==> src/rtl/fetch_pkg.sv <==
// -----------------------------------------------------------------------------
// fetch_pkg
// Shared definitions for the instruction fetch stage: machine word width, the
// canonical NOP that decode sees when no instruction is present, the default
// reset vector, the buffer entry layout and a word-alignment helper.
// -----------------------------------------------------------------------------
package fetch_pkg;

    localparam int XLEN = 32;

    // addi x0, x0, 0
    localparam logic [XLEN-1:0] INST_NOP     = 32'h0000_0013;
    localparam logic [XLEN-1:0] RESET_VECTOR = 32'h0000_0000;

    // Width of the outstanding / drop counters. Responses in flight can exceed
    // DEPTH after a redirect, since stale requests stay outstanding while the
    // restarted stream issues new ones.
    localparam int              CNT_W   = 8;
    localparam logic [CNT_W-1:0] CNT_ONE = 'd1;

    localparam logic [XLEN-1:0] ALIGN_MASK = 32'hFFFF_FFFC;

    typedef struct packed {
        logic [XLEN-1:0] pc;
        logic [XLEN-1:0] inst;
    } fetch_entry_t;

    function automatic logic [XLEN-1:0] word_align(input logic [XLEN-1:0] a);
        return a & ALIGN_MASK;
    endfunction

endpackage

==> src/rtl/fetch_buffer.sv <==
// -----------------------------------------------------------------------------
// fetch_buffer
// DEPTH-entry circular buffer of fetches. An entry is allocated (with its PC)
// when the memory accepts a request, filled with the instruction word when
// the matching in-order response returns, and popped once filled.
//
// Ports
//   clk_i, rst_ni     clock, asynchronous active-low reset
//   alloc_i/_pc_i     allocate the tail entry with this PC
//   fill_i/_data_i    fill the oldest unfilled entry with this word
//   pop_i             release the head entry
//   clear_i           drop every entry (redirect); overrides alloc/fill/pop
//   head_filled_o     head holds a word, including one being filled this cycle
//   head_pc_o         PC of the head entry
//   head_inst_o       word of the head entry (bypassed from fill_data_i)
//   count_o           number of allocated entries
// -----------------------------------------------------------------------------
module fetch_buffer
    import fetch_pkg::*;
#(
    parameter int DEPTH = 2
) (
    input  logic                    clk_i,
    input  logic                    rst_ni,
    input  logic                    alloc_i,
    input  logic [XLEN-1:0]         alloc_pc_i,
    input  logic                    fill_i,
    input  logic [XLEN-1:0]         fill_data_i,
    input  logic                    pop_i,
    input  logic                    clear_i,
    output logic                    head_filled_o,
    output logic [XLEN-1:0]         head_pc_o,
    output logic [XLEN-1:0]         head_inst_o,
    output logic [$clog2(DEPTH):0]  count_o
);

    localparam int PW = $clog2(DEPTH);
    localparam logic [PW-1:0] PTR_ONE = 'd1;
    localparam logic [PW:0]   CNT_INC = 'd1;

    fetch_entry_t      entry_q [DEPTH];
    logic [DEPTH-1:0]  filled_q, filled_d;
    logic [PW-1:0]     head_q, head_d;
    logic [PW-1:0]     tail_q, tail_d;
    logic [PW-1:0]     fill_q, fill_d;
    logic [PW:0]       count_q, count_d;
    logic              head_fill_now;

    // A response landing on the head entry is forwarded straight to the
    // output so that a one-cycle memory sustains one instruction per cycle.
    assign head_fill_now = fill_i && (fill_q == head_q);
    assign head_filled_o = (count_q != '0) && (filled_q[head_q] || head_fill_now);
    assign head_pc_o     = entry_q[head_q].pc;
    assign head_inst_o   = filled_q[head_q] ? entry_q[head_q].inst : fill_data_i;
    assign count_o       = count_q;

    always_comb begin
        filled_d = filled_q;
        head_d   = head_q;
        tail_d   = tail_q;
        fill_d   = fill_q;
        count_d  = count_q;
        if (clear_i) begin
            filled_d = '0;
            head_d   = '0;
            tail_d   = '0;
            fill_d   = '0;
            count_d  = '0;
        end else begin
            if (fill_i) begin
                filled_d[fill_q] = 1'b1;
                fill_d           = fill_q + PTR_ONE;
            end
            // Pop after fill: a bypassed head frees its slot with filled=0.
            if (pop_i) begin
                filled_d[head_q] = 1'b0;
                head_d           = head_q + PTR_ONE;
            end
            if (alloc_i) begin
                tail_d = tail_q + PTR_ONE;
            end
            count_d = count_q + (alloc_i ? CNT_INC : '0) - (pop_i ? CNT_INC : '0);
        end
    end

    always_ff @(posedge clk_i or negedge rst_ni) begin
        if (!rst_ni) begin
            filled_q <= '0;
            head_q   <= '0;
            tail_q   <= '0;
            fill_q   <= '0;
            count_q  <= '0;
        end else begin
            filled_q <= filled_d;
            head_q   <= head_d;
            tail_q   <= tail_d;
            fill_q   <= fill_d;
            count_q  <= count_d;
        end
    end

    // Payload storage carries no reset; validity lives in filled_q/count_q.
    always_ff @(posedge clk_i) begin
        if (alloc_i && !clear_i) begin
            entry_q[tail_q].pc <= alloc_pc_i;
        end
        if (fill_i && !clear_i) begin
            entry_q[fill_q].inst <= fill_data_i;
        end
    end

endmodule

==> src/rtl/fetch.sv <==
// -----------------------------------------------------------------------------
// fetch
// Instruction fetch stage. Owns the fetch PC, issues word requests to
// instruction memory (valid/ready, in-order responses), buffers returned
// words and presents {or_inst, or_pc, or_valid} to decode, holding them while
// decode stalls. A redirect from execute restarts fetch at a new PC and
// discards every fetch still in flight.
//
// Ports
//   i_clk, i_rst_n       clock, asynchronous active-low reset
//   ow_imem_req_valid    request valid (combinational from state + redirect)
//   i_imem_req_ready     memory accepts the request this cycle
//   or_imem_addr         request address (fetch PC), word aligned
//   i_imem_rsp_valid     in-order response valid
//   i_imem_rsp_data      response instruction word
//   i_stall              hold the decode-facing outputs
//   i_redirect           flush and restart at i_redirect_pc
//   i_redirect_pc        redirect target, low two bits ignored
//   or_inst/or_pc        instruction and its PC for decode
//   or_valid             or_inst/or_pc carry a real instruction
// -----------------------------------------------------------------------------
module fetch
    import fetch_pkg::*;
#(
    parameter logic [XLEN-1:0] RESET_PC = RESET_VECTOR,
    parameter int              DEPTH    = 2
) (
    input  logic            i_clk,
    input  logic            i_rst_n,
    output logic            ow_imem_req_valid,
    input  logic            i_imem_req_ready,
    output logic [XLEN-1:0] or_imem_addr,
    input  logic            i_imem_rsp_valid,
    input  logic [XLEN-1:0] i_imem_rsp_data,
    input  logic            i_stall,
    input  logic            i_redirect,
    input  logic [XLEN-1:0] i_redirect_pc,
    output logic [XLEN-1:0] or_inst,
    output logic [XLEN-1:0] or_pc,
    output logic            or_valid
);

    localparam int PW = $clog2(DEPTH);
    localparam logic [PW:0] DEPTH_C = (PW+1)'(DEPTH);

    logic [XLEN-1:0]  pc_q, pc_d;
    logic [CNT_W-1:0] outst_q, outst_d;
    logic [CNT_W-1:0] drop_q, drop_d;
    logic             valid_q, valid_d;
    logic [XLEN-1:0]  inst_q, inst_d;
    logic [XLEN-1:0]  opc_q, opc_d;

    logic             accept;
    logic             rsp_drop;
    logic             fill;
    logic             load;
    logic             pop;
    logic             head_filled;
    logic [XLEN-1:0]  head_pc;
    logic [XLEN-1:0]  head_inst;
    logic [PW:0]      buf_count;

    assign ow_imem_req_valid = !i_redirect && (buf_count < DEPTH_C);
    assign accept            = ow_imem_req_valid && i_imem_req_ready;
    assign rsp_drop          = i_imem_rsp_valid && (drop_q != '0);
    // A response in a redirect cycle is stale by definition; it is counted
    // out of outst_q below and never reaches the buffer.
    assign fill              = i_imem_rsp_valid && (drop_q == '0) && !i_redirect;
    assign load              = !i_stall || !valid_q;
    assign pop               = !i_redirect && load && head_filled;

    fetch_buffer #(
        .DEPTH(DEPTH)
    ) u_buf (
        .clk_i         (i_clk),
        .rst_ni        (i_rst_n),
        .alloc_i       (accept),
        .alloc_pc_i    (pc_q),
        .fill_i        (fill),
        .fill_data_i   (i_imem_rsp_data),
        .pop_i         (pop),
        .clear_i       (i_redirect),
        .head_filled_o (head_filled),
        .head_pc_o     (head_pc),
        .head_inst_o   (head_inst),
        .count_o       (buf_count)
    );

    always_comb begin
        pc_d = pc_q;
        if (i_redirect) begin
            pc_d = word_align(i_redirect_pc);
        end else if (accept) begin
            pc_d = pc_q + 32'd4;
        end
    end

    // outst_q counts every accepted request not yet answered, stale or not.
    // On redirect all of them become stale, so the drop count is simply the
    // post-response outstanding count (no request is accepted that cycle).
    always_comb begin
        outst_d = outst_q;
        if (accept) begin
            outst_d = outst_d + CNT_ONE;
        end
        if (i_imem_rsp_valid) begin
            outst_d = outst_d - CNT_ONE;
        end
        drop_d = drop_q;
        if (i_redirect) begin
            drop_d = outst_d;
        end else if (rsp_drop) begin
            drop_d = drop_q - CNT_ONE;
        end
    end

    always_comb begin
        valid_d = valid_q;
        inst_d  = inst_q;
        opc_d   = opc_q;
        if (i_redirect) begin
            valid_d = 1'b0;
            inst_d  = INST_NOP;
        end else if (load) begin
            if (head_filled) begin
                valid_d = 1'b1;
                inst_d  = head_inst;
                opc_d   = head_pc;
            end else begin
                valid_d = 1'b0;
                inst_d  = INST_NOP;
            end
        end
    end

    always_ff @(posedge i_clk or negedge i_rst_n) begin
        if (!i_rst_n) begin
            pc_q    <= RESET_PC;
            outst_q <= '0;
            drop_q  <= '0;
            valid_q <= 1'b0;
            inst_q  <= INST_NOP;
            opc_q   <= RESET_PC;
        end else begin
            pc_q    <= pc_d;
            outst_q <= outst_d;
            drop_q  <= drop_d;
            valid_q <= valid_d;
            inst_q  <= inst_d;
            opc_q   <= opc_d;
        end
    end

    assign or_imem_addr = pc_q;
    assign or_inst      = inst_q;
    assign or_pc        = opc_q;
    assign or_valid     = valid_q;

    // Every response must belong to some accepted request.
    rsp_has_owner: assert property (@(posedge i_clk) disable iff (!i_rst_n)
        i_imem_rsp_valid |-> (outst_q != '0));

endmodule

==> config.mk <==
export PLATFORM = asap7
export DESIGN_NAME = fetch
export DESIGN_NICKNAME = d
export VERILOG_FILES = /design/src/rtl/fetch_pkg.sv /design/src/rtl/fetch_buffer.sv /design/src/rtl/fetch.sv
export SDC_FILE = /design/constraint.sdc
export NUM_CORES = 1
export LEC_CHECK = 0
export BUFFER_PORTS_ARGS = -buffer_cell BUFx2_ASAP7_75t_R
export CORE_MARGIN = 1
export CORE_UTILIZATION = 55
export CORNER = TC
export CTS_CLUSTER_DIAMETER = 10
export DETAILED_ROUTE_END_ITERATION = 12
export GPL_ROUTABILITY_DRIVEN = 0
export PLACE_DENSITY = 0.81
export SYNTH_ARGS = -nofsm -noshare
export SYNTH_HDL_FRONTEND = slang
export SYNTH_SLANG_ARGS = --single-unit
==> constraint.sdc <==
# times in ps, capacitances in fF
create_clock -name i_clk -period 407 [get_ports i_clk]
set_input_delay 81.4 -clock i_clk [delete_from_list [all_inputs] [get_ports i_clk]]
set_output_delay 81.4 -clock i_clk [all_outputs]
set_load 2 [all_outputs]
==> results of run 1 <==
## layout make-up
cell class | instances | area (sq um)
tap | 128 | 3.73
timing repair buffer | 220 | 17.2
fill | 1552 | 105
sequential | 240 | 80.1
clock inverter | 2 | 0.146
tie | 120 | 5.25
clock buffer | 51 | 7.73
inverter | 147 | 6.46
multi-input combinational | 782 | 77.6
## synth_stat cells (all sizes together), types with 2 or more instances
cell type and count:
OAI21 8, INV 147, OR5 8, AND4 11, XNOR2 14, AO22 5
OR4 14, AOI21 32, AOI211 3, AOI22 2, AND5 5, AND3 40
OR2 12, NOR3 9, OA31 4, OA21 75, BUF 87, AO21 166
AND2 82, OA211 64, NAND2 103, AO211 3, DFFHQN 124, DFFASRHQN 116
AO32 14, AO221 7, NOR2 81, OR3 17
## critical path, cell delays in order (launching register included)
cell         delay, ps
DFFASRHQNx1         82
AND4x1              52
AND4x1              47
AO32x2              41
NAND2x1             26
BUFx6f              37
AOI21x1             22
## kinds of logic (layout without fill, tap and decap cells)
kind of cell,Yosys count,count (layout),synth area share
and+or+nand+nor,383,383,0.205
AOI/OAI and AO/OA,384,384,0.236
buffers and inverters,234,420,0.0750
DFF,240,240,0.470
xor gates and xnor gates,15,15,0.0141
other,2,120,0.000513
## report_power, final
group	total [mW]	switching (mW)	internal [mW]
Clock	0.603	0.251	0.352
Combinational	0.411	0.173	0.238
Sequential	0.886	0.0957	0.790
## how the worst max path moves through the flow
| stage | start | to | slack [ps] |
|---|---|---|---|
| 3_5_place_dp | or_imem_addr[2] | or_imem_addr[31] | 66 |
| 2_1_floorplan | or_imem_addr[2] | or_imem_addr[20] | 78 |
| 4_1_cts | or_imem_addr[2] | or_imem_addr[31] | 59 |
| 3_3_place_gp | or_imem_addr[2] | or_imem_addr[31] | 68 |
| 6_report | drop_q[0] | or_pc[3] | 55 |
| 5_1_grt | drop_q[0] | or_inst[9] | 52 |
## per-layer routing
| metal | wire length [microns] | track usage | share of wire | vias to the layer above |
|---|---|---|---|---|
| M2 | 1270 | 0.265 | 0.37 | 6537 |
| M1 | - | - | - | 4668 |
| M7 | 0 | 0 | 0 | - |
| M4 | 430 | 0.0246 | 0.13 | 123 |
| M5 | 110 | 0.0237 | 0.032 | 0 |
| M6 | 0 | 0 | 0 | 0 |
| M3 | 1610 | 0.207 | 0.47 | 811 |
## state kept, by name, summed over array words and instances (netlist names)
| name | count |
|---|---|
| or_valid | 1 |
| u_buf.filled_q | 2 |
| or_imem_addr | 30 |
| u_buf.count_o | 2 |
| u_buf.fill_q | 1 |
| drop_q | 8 |
| u_buf.tail_q | 1 |
| outst_q | 8 |
| or_pc | 30 |
| or_inst | 32 |
| u_buf.entry_q | 124 |
| u_buf.head_q | 1 |
==> metrics.cfg, run 1 <==
[place]
hpwl_mm=2.31
pre_cts_ws_ps=65.6
portBuffers=161
dp_cells=1606
placedInstanceArea_sq_um=188

[power_and_ir_drop]
power_mw=1.90
ir_drop_mv=3.57
powerDensity_mw_per_mm2=9580
p_leak_nw=165

[global_route]
overflow=0
grt_max_degree=62
grt_pass1_wl_mm=5.47
grt_use_total=0.106
grt_pass1_vias=11017

[timing]
timing.hold.ws_ps=6.28
setup_ws_ps=55.4
worst_slew_pin_slew_ps=165
hold_viol_final=0
relSlewSlack=0.485
slew_viol_final=0
min_period_over_period=0.864
rsz0062_at_grt=false
finClkSkew_ps=8.42
setup_viol=0
min_period_ps=352
fin_tns_setup_ps=0
clock.fmax_mhz=2840

[cts]
clk_latency_ps=101
htree_levels=1
cts_buffers=29
cts_tree=built
cts_hold_buf=4
cts-root-buf=BUFx4
cts_resized=0
clk_pin_slew_worst_paths_ps=16
cts_buffer_depth=3
cts_sinks=240
cts_setup_buffers=0

[die]
die_h_microns=19.6
rows=64
die-area_sq_um=385
num_io_pins=168
initial_core_util=0.563
dieWidth_microns=19.6
core_sq_um=303

[worst_setup_path]
required_ps=483
crit_type=register to register
cp-start-kind=register
reg2reg_slack_ps=55
endpoint_kind=register
r2r-start=drop_q[0]
reg2regPathDepth=6
r2r_end=or_pc[3]
arrival_ps=428
worst-path-max-fanout=27

[finish]
fin_nets=1610
fin_cells=1690
final_area_sq_um=198
drive_above_1_share=0.341
mostFrequentLayoutCells=BUFx2 (198), AO21x1 (165), INVx1 (146), DFFHQNx1 (124)
final_common_cell=BUFx2
antennaDiodeCount=0
postLayoutCoreUtil=0.654
area_growth_syn_to_layout_pct=16.2

[yosys]
yosysWarnings=1
synthArstFlopShare=0.483
synth_top_area_share=0.258
synth_cell_types=35
post_synth.cell_area_avg_sq_um=0.136
synthFlopType=DFFHQNx1
synthCells=1258
synthTopCellsByArea=DFFASRHQNx1 (26%), DFFHQNx1 (21%), AO21x1 (8.5%)
synthesis.area_sq_um=171
ys_seq_area_frac=0.470
ys_ff_latch=240
yosysTopAreaCell=DFFASRHQNx1

[job]
cap_viol_max_count=0

[routing]
ant_nets=0
via_per_inst=7.18
routed_wl_mm=3.42
wl_per_cell_microns=2.02
via_count=12139
initialDrtViolationCount=308
drc=0
dr.pass1.iters=6

[worst_hold_path]
hp-start=i_redirect_pc[9]
min_path_cells=2
holdCritPathClass=input pin to register
holdPathEnd=or_imem_addr[9]

[outcome]
status=finished, final reports clean

(Power assumes the default switching activity.)
==> inputs of run 2 (changes only) <==
Settings changed: CORE_UTILIZATION 55 to 45, PLACE_DENSITY 0.81 to 0.69, REMOVE_ABC_BUFFERS set to 1.
==> metrics.cfg, run 2 (same netlist as run 1, synthesis figures left out) <==
[power_and_ir_drop]
p_leak_nw=164
ir_drop_mv=2.52
powerDensity_mw_per_mm2=9380

[routing]
wl_per_cell_microns=2.12
dr.pass1.iters=4
wl_m2_mm=1.44
via_per_inst=7.06
via_count=12115
routed_wl_mm=3.64
m3RoutedLength_mm=1.71
initialDrtViolationCount=323
ant_nets=0
drc=0
top_layer=M5
wl_m4_microns=358

[finish]
nFillCells=1975
fin_nets=1622
mostFrequentLayoutCells=BUFx2 (218), AO21x1 (165), INVx1 (146), DFFHQNx1 (124)
postLayoutCoreUtil=0.534
ff_latch_area_sq_um=80.1
largest_reg_flops=124
regMostFlops=u_buf.entry_q
area_growth_syn_to_layout_pct=16.6
drive_above_1_share=0.346
final_common_cell=BUFx2
antennaDiodeCount=0
multi_input_comb_area_sq_um=77.6
final_area_sq_um=199

[cts]
cts_tree=built
clk_pin_slew_worst_paths_ps=16
htree_levels=1
cts_resized=0
clk_latency_ps=102
cts-root-buf=BUFx4
cts_sinks=240
cts_buffer_depth=3
cts_buffers=30

[outcome]
status=finished, final reports clean

[global_route]
overflow=0
grt_pass1_wl_mm=5.74
grt_max_degree=90
grt_use_total=0.0950
grt_pass1_vias=11150

[timing]
rsz0062_at_grt=false
setup_viol=0
hold_viol_final=0
min_period_over_period=0.906
relSlewSlack=0.468
min_period_ps=369
clock.fmax_mhz=2710
worst_slew_pin_slew_ps=170
finClkSkew_ps=7.45
slew_viol_final=0

[job]
cap_viol_max_count=0

[worst_setup_path]
endpoint_kind=register
worst-path-max-fanout=10
crit_type=register to register
required_ps=504
arrival_ps=465
cp-start-kind=register

[die]
core_sq_um=373
die-area_sq_um=461
rows=71
die_h_microns=21.5
num_io_pins=168
initial_core_util=0.458
dieWidth_microns=21.5

[place]
portBuffers=161
hpwl_mm=2.44
placedInstanceArea_sq_um=189

[worst_hold_path]
holdCritPathClass=input pin to register

==> run 2: report_power, final <==
part | switching [mW] | internal (mW) | total, mW
combinational | 0.176 | 0.242 | 0.418
sequential | 0.0921 | 0.791 | 0.883
clock | 0.249 | 0.316 | 0.565
==> run 2: per-stage QoR <==
stage / setup TNS, ps / setup slack (ps) / std cells / hold WS, ps / power (mW)
after floorplan: -37875 / -612 / 1289 / 54.7 / 1.23
after global placement: 0 / 48.6 / 1620 / 57.9 / 1.30
after detailed placement: 0 / 46.1 / 1620 / 58.0 / 1.31
after CTS: 0 / 44.2 / 1703 / 0.0426 / 1.87
after global routing: 0 / 32.6 / 1717 / 0.196 / 1.93
final: 0 / 38.3 / 1717 / 8.45 / 1.87
==> run 2: what timing repair did <==
action / CTS / global route
setup buffers: 0 / 0
endpoints found under the hold margin: 65 / 24
hold buffers: 28 / 14
==> run 2: final timing paths <==
check / cells past startpoint / start / end / slack, ps
setup / recovery: 5 / or_imem_addr[3] / or_imem_addr[31] / 38
hold / removal: 2 / i_imem_rsp_data[5] / u_buf.entry_q[0][5] / 8
setup reg to reg: 5 / or_imem_addr[3] / or_imem_addr[31] / 38
hold reg to reg: 1 / or_pc[14] / or_pc[14] / 57
max in group asynchronous: 4 / i_rst_n / or_inst[19] / 266
min in group asynchronous: 3 / i_rst_n / or_imem_addr[27] / 20
==> run 2: worst max-delay path, cell delays in order (launching register included) <==
cell and delay (ps):
DFFASRHQNx1 76, OR5x1 69, OR4x1 80, OR3x1 56, OR5x1 52, AO211x2 25
==> run 2: metal layers <==
layer	up-vias	track usage
M7	-	0
M6	0	0
M5	0	0.0238
M4	155	0.0247
M3	644	0.189
M2	6623	0.227
M1	4693	-
==> run 2: area by class of cell <==
class | count | area share
clock buffers | 53 | 0.0360
clock inverters | 2 | 0.000733
well taps | 142 | 0.0208
tie cells | 120 | 0.0264
repair buffers | 231 | 0.0909
inverters | 147 | 0.0325
multi-input cells | 782 | 0.390
flip-flops and latches | 240 | 0.403
==> inputs of run 3 (changes only) <==
Settings changed: BUFFER_PORTS_ARGS -buffer_cell BUFx2_ASAP7_75t_R to unset, DONT_BUFFER_PORTS set to 1, PLACE_DENSITY 0.69 to 0.65.
==> metrics.cfg, run 3 (same netlist as run 1, synthesis figures left out) <==
[outcome]
status=finished, final reports clean

[power_and_ir_drop]
power_mw=1.85
powerDensity_mw_per_mm2=9560
p_leak_nw=156
ir_drop_mv=2.66

[cts]
htree_levels=1
cts_tree=built
cts_sinks=240
cts-root-buf=BUFx4
clk_latency_ps=103
cts_buffers=30
clk_pin_slew_worst_paths_ps=16
cts_buffer_depth=3

[timing]
min_period_ps=374
clock.fmax_mhz=2670
timing.hold.ws_ps=7.92
min_period_over_period=0.920
relSlewSlack=0.254
slew_viol_final=0
finClkSkew_ps=8.70
rsz0062_at_grt=false
hold_viol_final=0
setup_viol=0
worst_slew_pin_slew_ps=239

[worst_setup_path]
required_ps=505
crit_end=u_buf.entry_q[1][29]
arrival_ps=472
worst-path-max-fanout=65
r2r_end=u_buf.entry_q[1][29]
endpoint_kind=register
cp-startpoint=drop_q[0]
r2r-start=drop_q[0]
reg2reg_slack_ps=33
crit_type=register to register
cp-start-kind=register
reg2regPathDepth=7

[routing]
initialDrtViolationCount=271
via_count=12123
dr.pass1.iters=3
wl_per_cell_microns=2.30
via_per_inst=7.36
drc=0
routed_wl_mm=3.79
ant_nets=0

[finish]
mostFrequentLayoutCells=AO21x1 (165), BUFx2 (153), INVx1 (146), DFFHQNx1 (124)
fin_cells=1647
antennaDiodeCount=0
largest_reg_flops=124
area_growth_syn_to_layout_pct=13.4
fin_nets=1551
regMostFlops=u_buf.entry_q
final_common_cell=AO21x1
drive_above_1_share=0.316

[global_route]
grt_pass1_wl_mm=5.78
grt_use_total=0.0973
grt_pass1_vias=10934
grt_max_degree=117
overflow=0

[place]
dp_cells=1457
hpwl_mm=2.36
portBuffers=0

[die]
initial_core_util=0.458
die-area_sq_um=461
die_h_microns=21.5
core_sq_um=373
dieWidth_microns=21.5
num_io_pins=168
rows=71

[worst_hold_path]
holdCritPathClass=input pin to register

[job]
cap_viol_max_count=0

-- run 3: what timing repair did --
item / in CTS / in global routing
endpoints found under the setup margin: 0 / 0
hold buffers: 120 / 14
hold endpoints to repair: 216 / 21
setup buffers: 0 / 0
-- run 3: routing by layer --
metal / routed length [microns] / global-route usage
M2: 1480 / 0.228
M3: 1780 / 0.193
M4: 365 / 0.0271
M5: 170 / 0.0281
M6: 0 / 0
M7: 0 / 0
-- run 3: worst max-delay path: stages (launching register included) --
cell and delay [ps]:
DFFASRHQNx1 81, AND4x1 52, AND4x1 47, AND2x2 28, BUFx6f 40, NOR2x1 28
AO21x1 27, BUFx2 20
-- run 3: worst min path at each step --
stage	startpoint	end	slack [ps]	cells past startpoint
5_1_grt	i_redirect_pc[21]	or_imem_addr[21]	0.1	2
6_report	i_redirect_pc[10]	or_imem_addr[10]	8	2
2_1_floorplan	i_rst_n	or_inst[0]	55	0
3_5_place_dp	or_pc[30]	or_pc[30]	58	1
3_3_place_gp	or_pc[13]	or_pc[13]	58	1
4_1_cts	i_imem_rsp_data[6]	u_buf.entry_q[1][6]	0.1	2
-- run 3: area by class of cell --
type	instances	area, sq um
tie	120	5.25
tap	142	4.14
inverter	147	6.46
fill	1939	179
clock inverter	1	0.0729
clock buffer	55	7.19
timing repair buffer	160	12.6
sequential	240	80.1
multi-input combinational	782	77.6
-- run 3: power by group --
group / internal (mW) / leakage, nW / total [mW] / switching [mW]
Combinational: 0.233 / 99.4 / 0.399 / 0.166
Clock: 0.314 / 9.13 / 0.564 / 0.250
Sequential: 0.791 / 47.5 / 0.885 / 0.0945
Total: 1.34 / 156 / 1.85 / 0.511
-- run 3: through the flow --
| stage | worst slack, ps | setup TNS (ps) | utilization | instance area, sq um |
|---|---|---|---|---|
| after floorplan | -612 | -37875 | - | 169 |
| after detailed placement | 59.7 | 0 | 0.473 | 176 |
| final | 32.5 | 0 | 0.519 | 193 |
| after global routing | 33.0 | 0 | 0.519 | 193 |
| after CTS | 49.5 | 0 | 0.516 | 192 |
| after global placement | 63.3 | 0 | 0.473 | 176 |
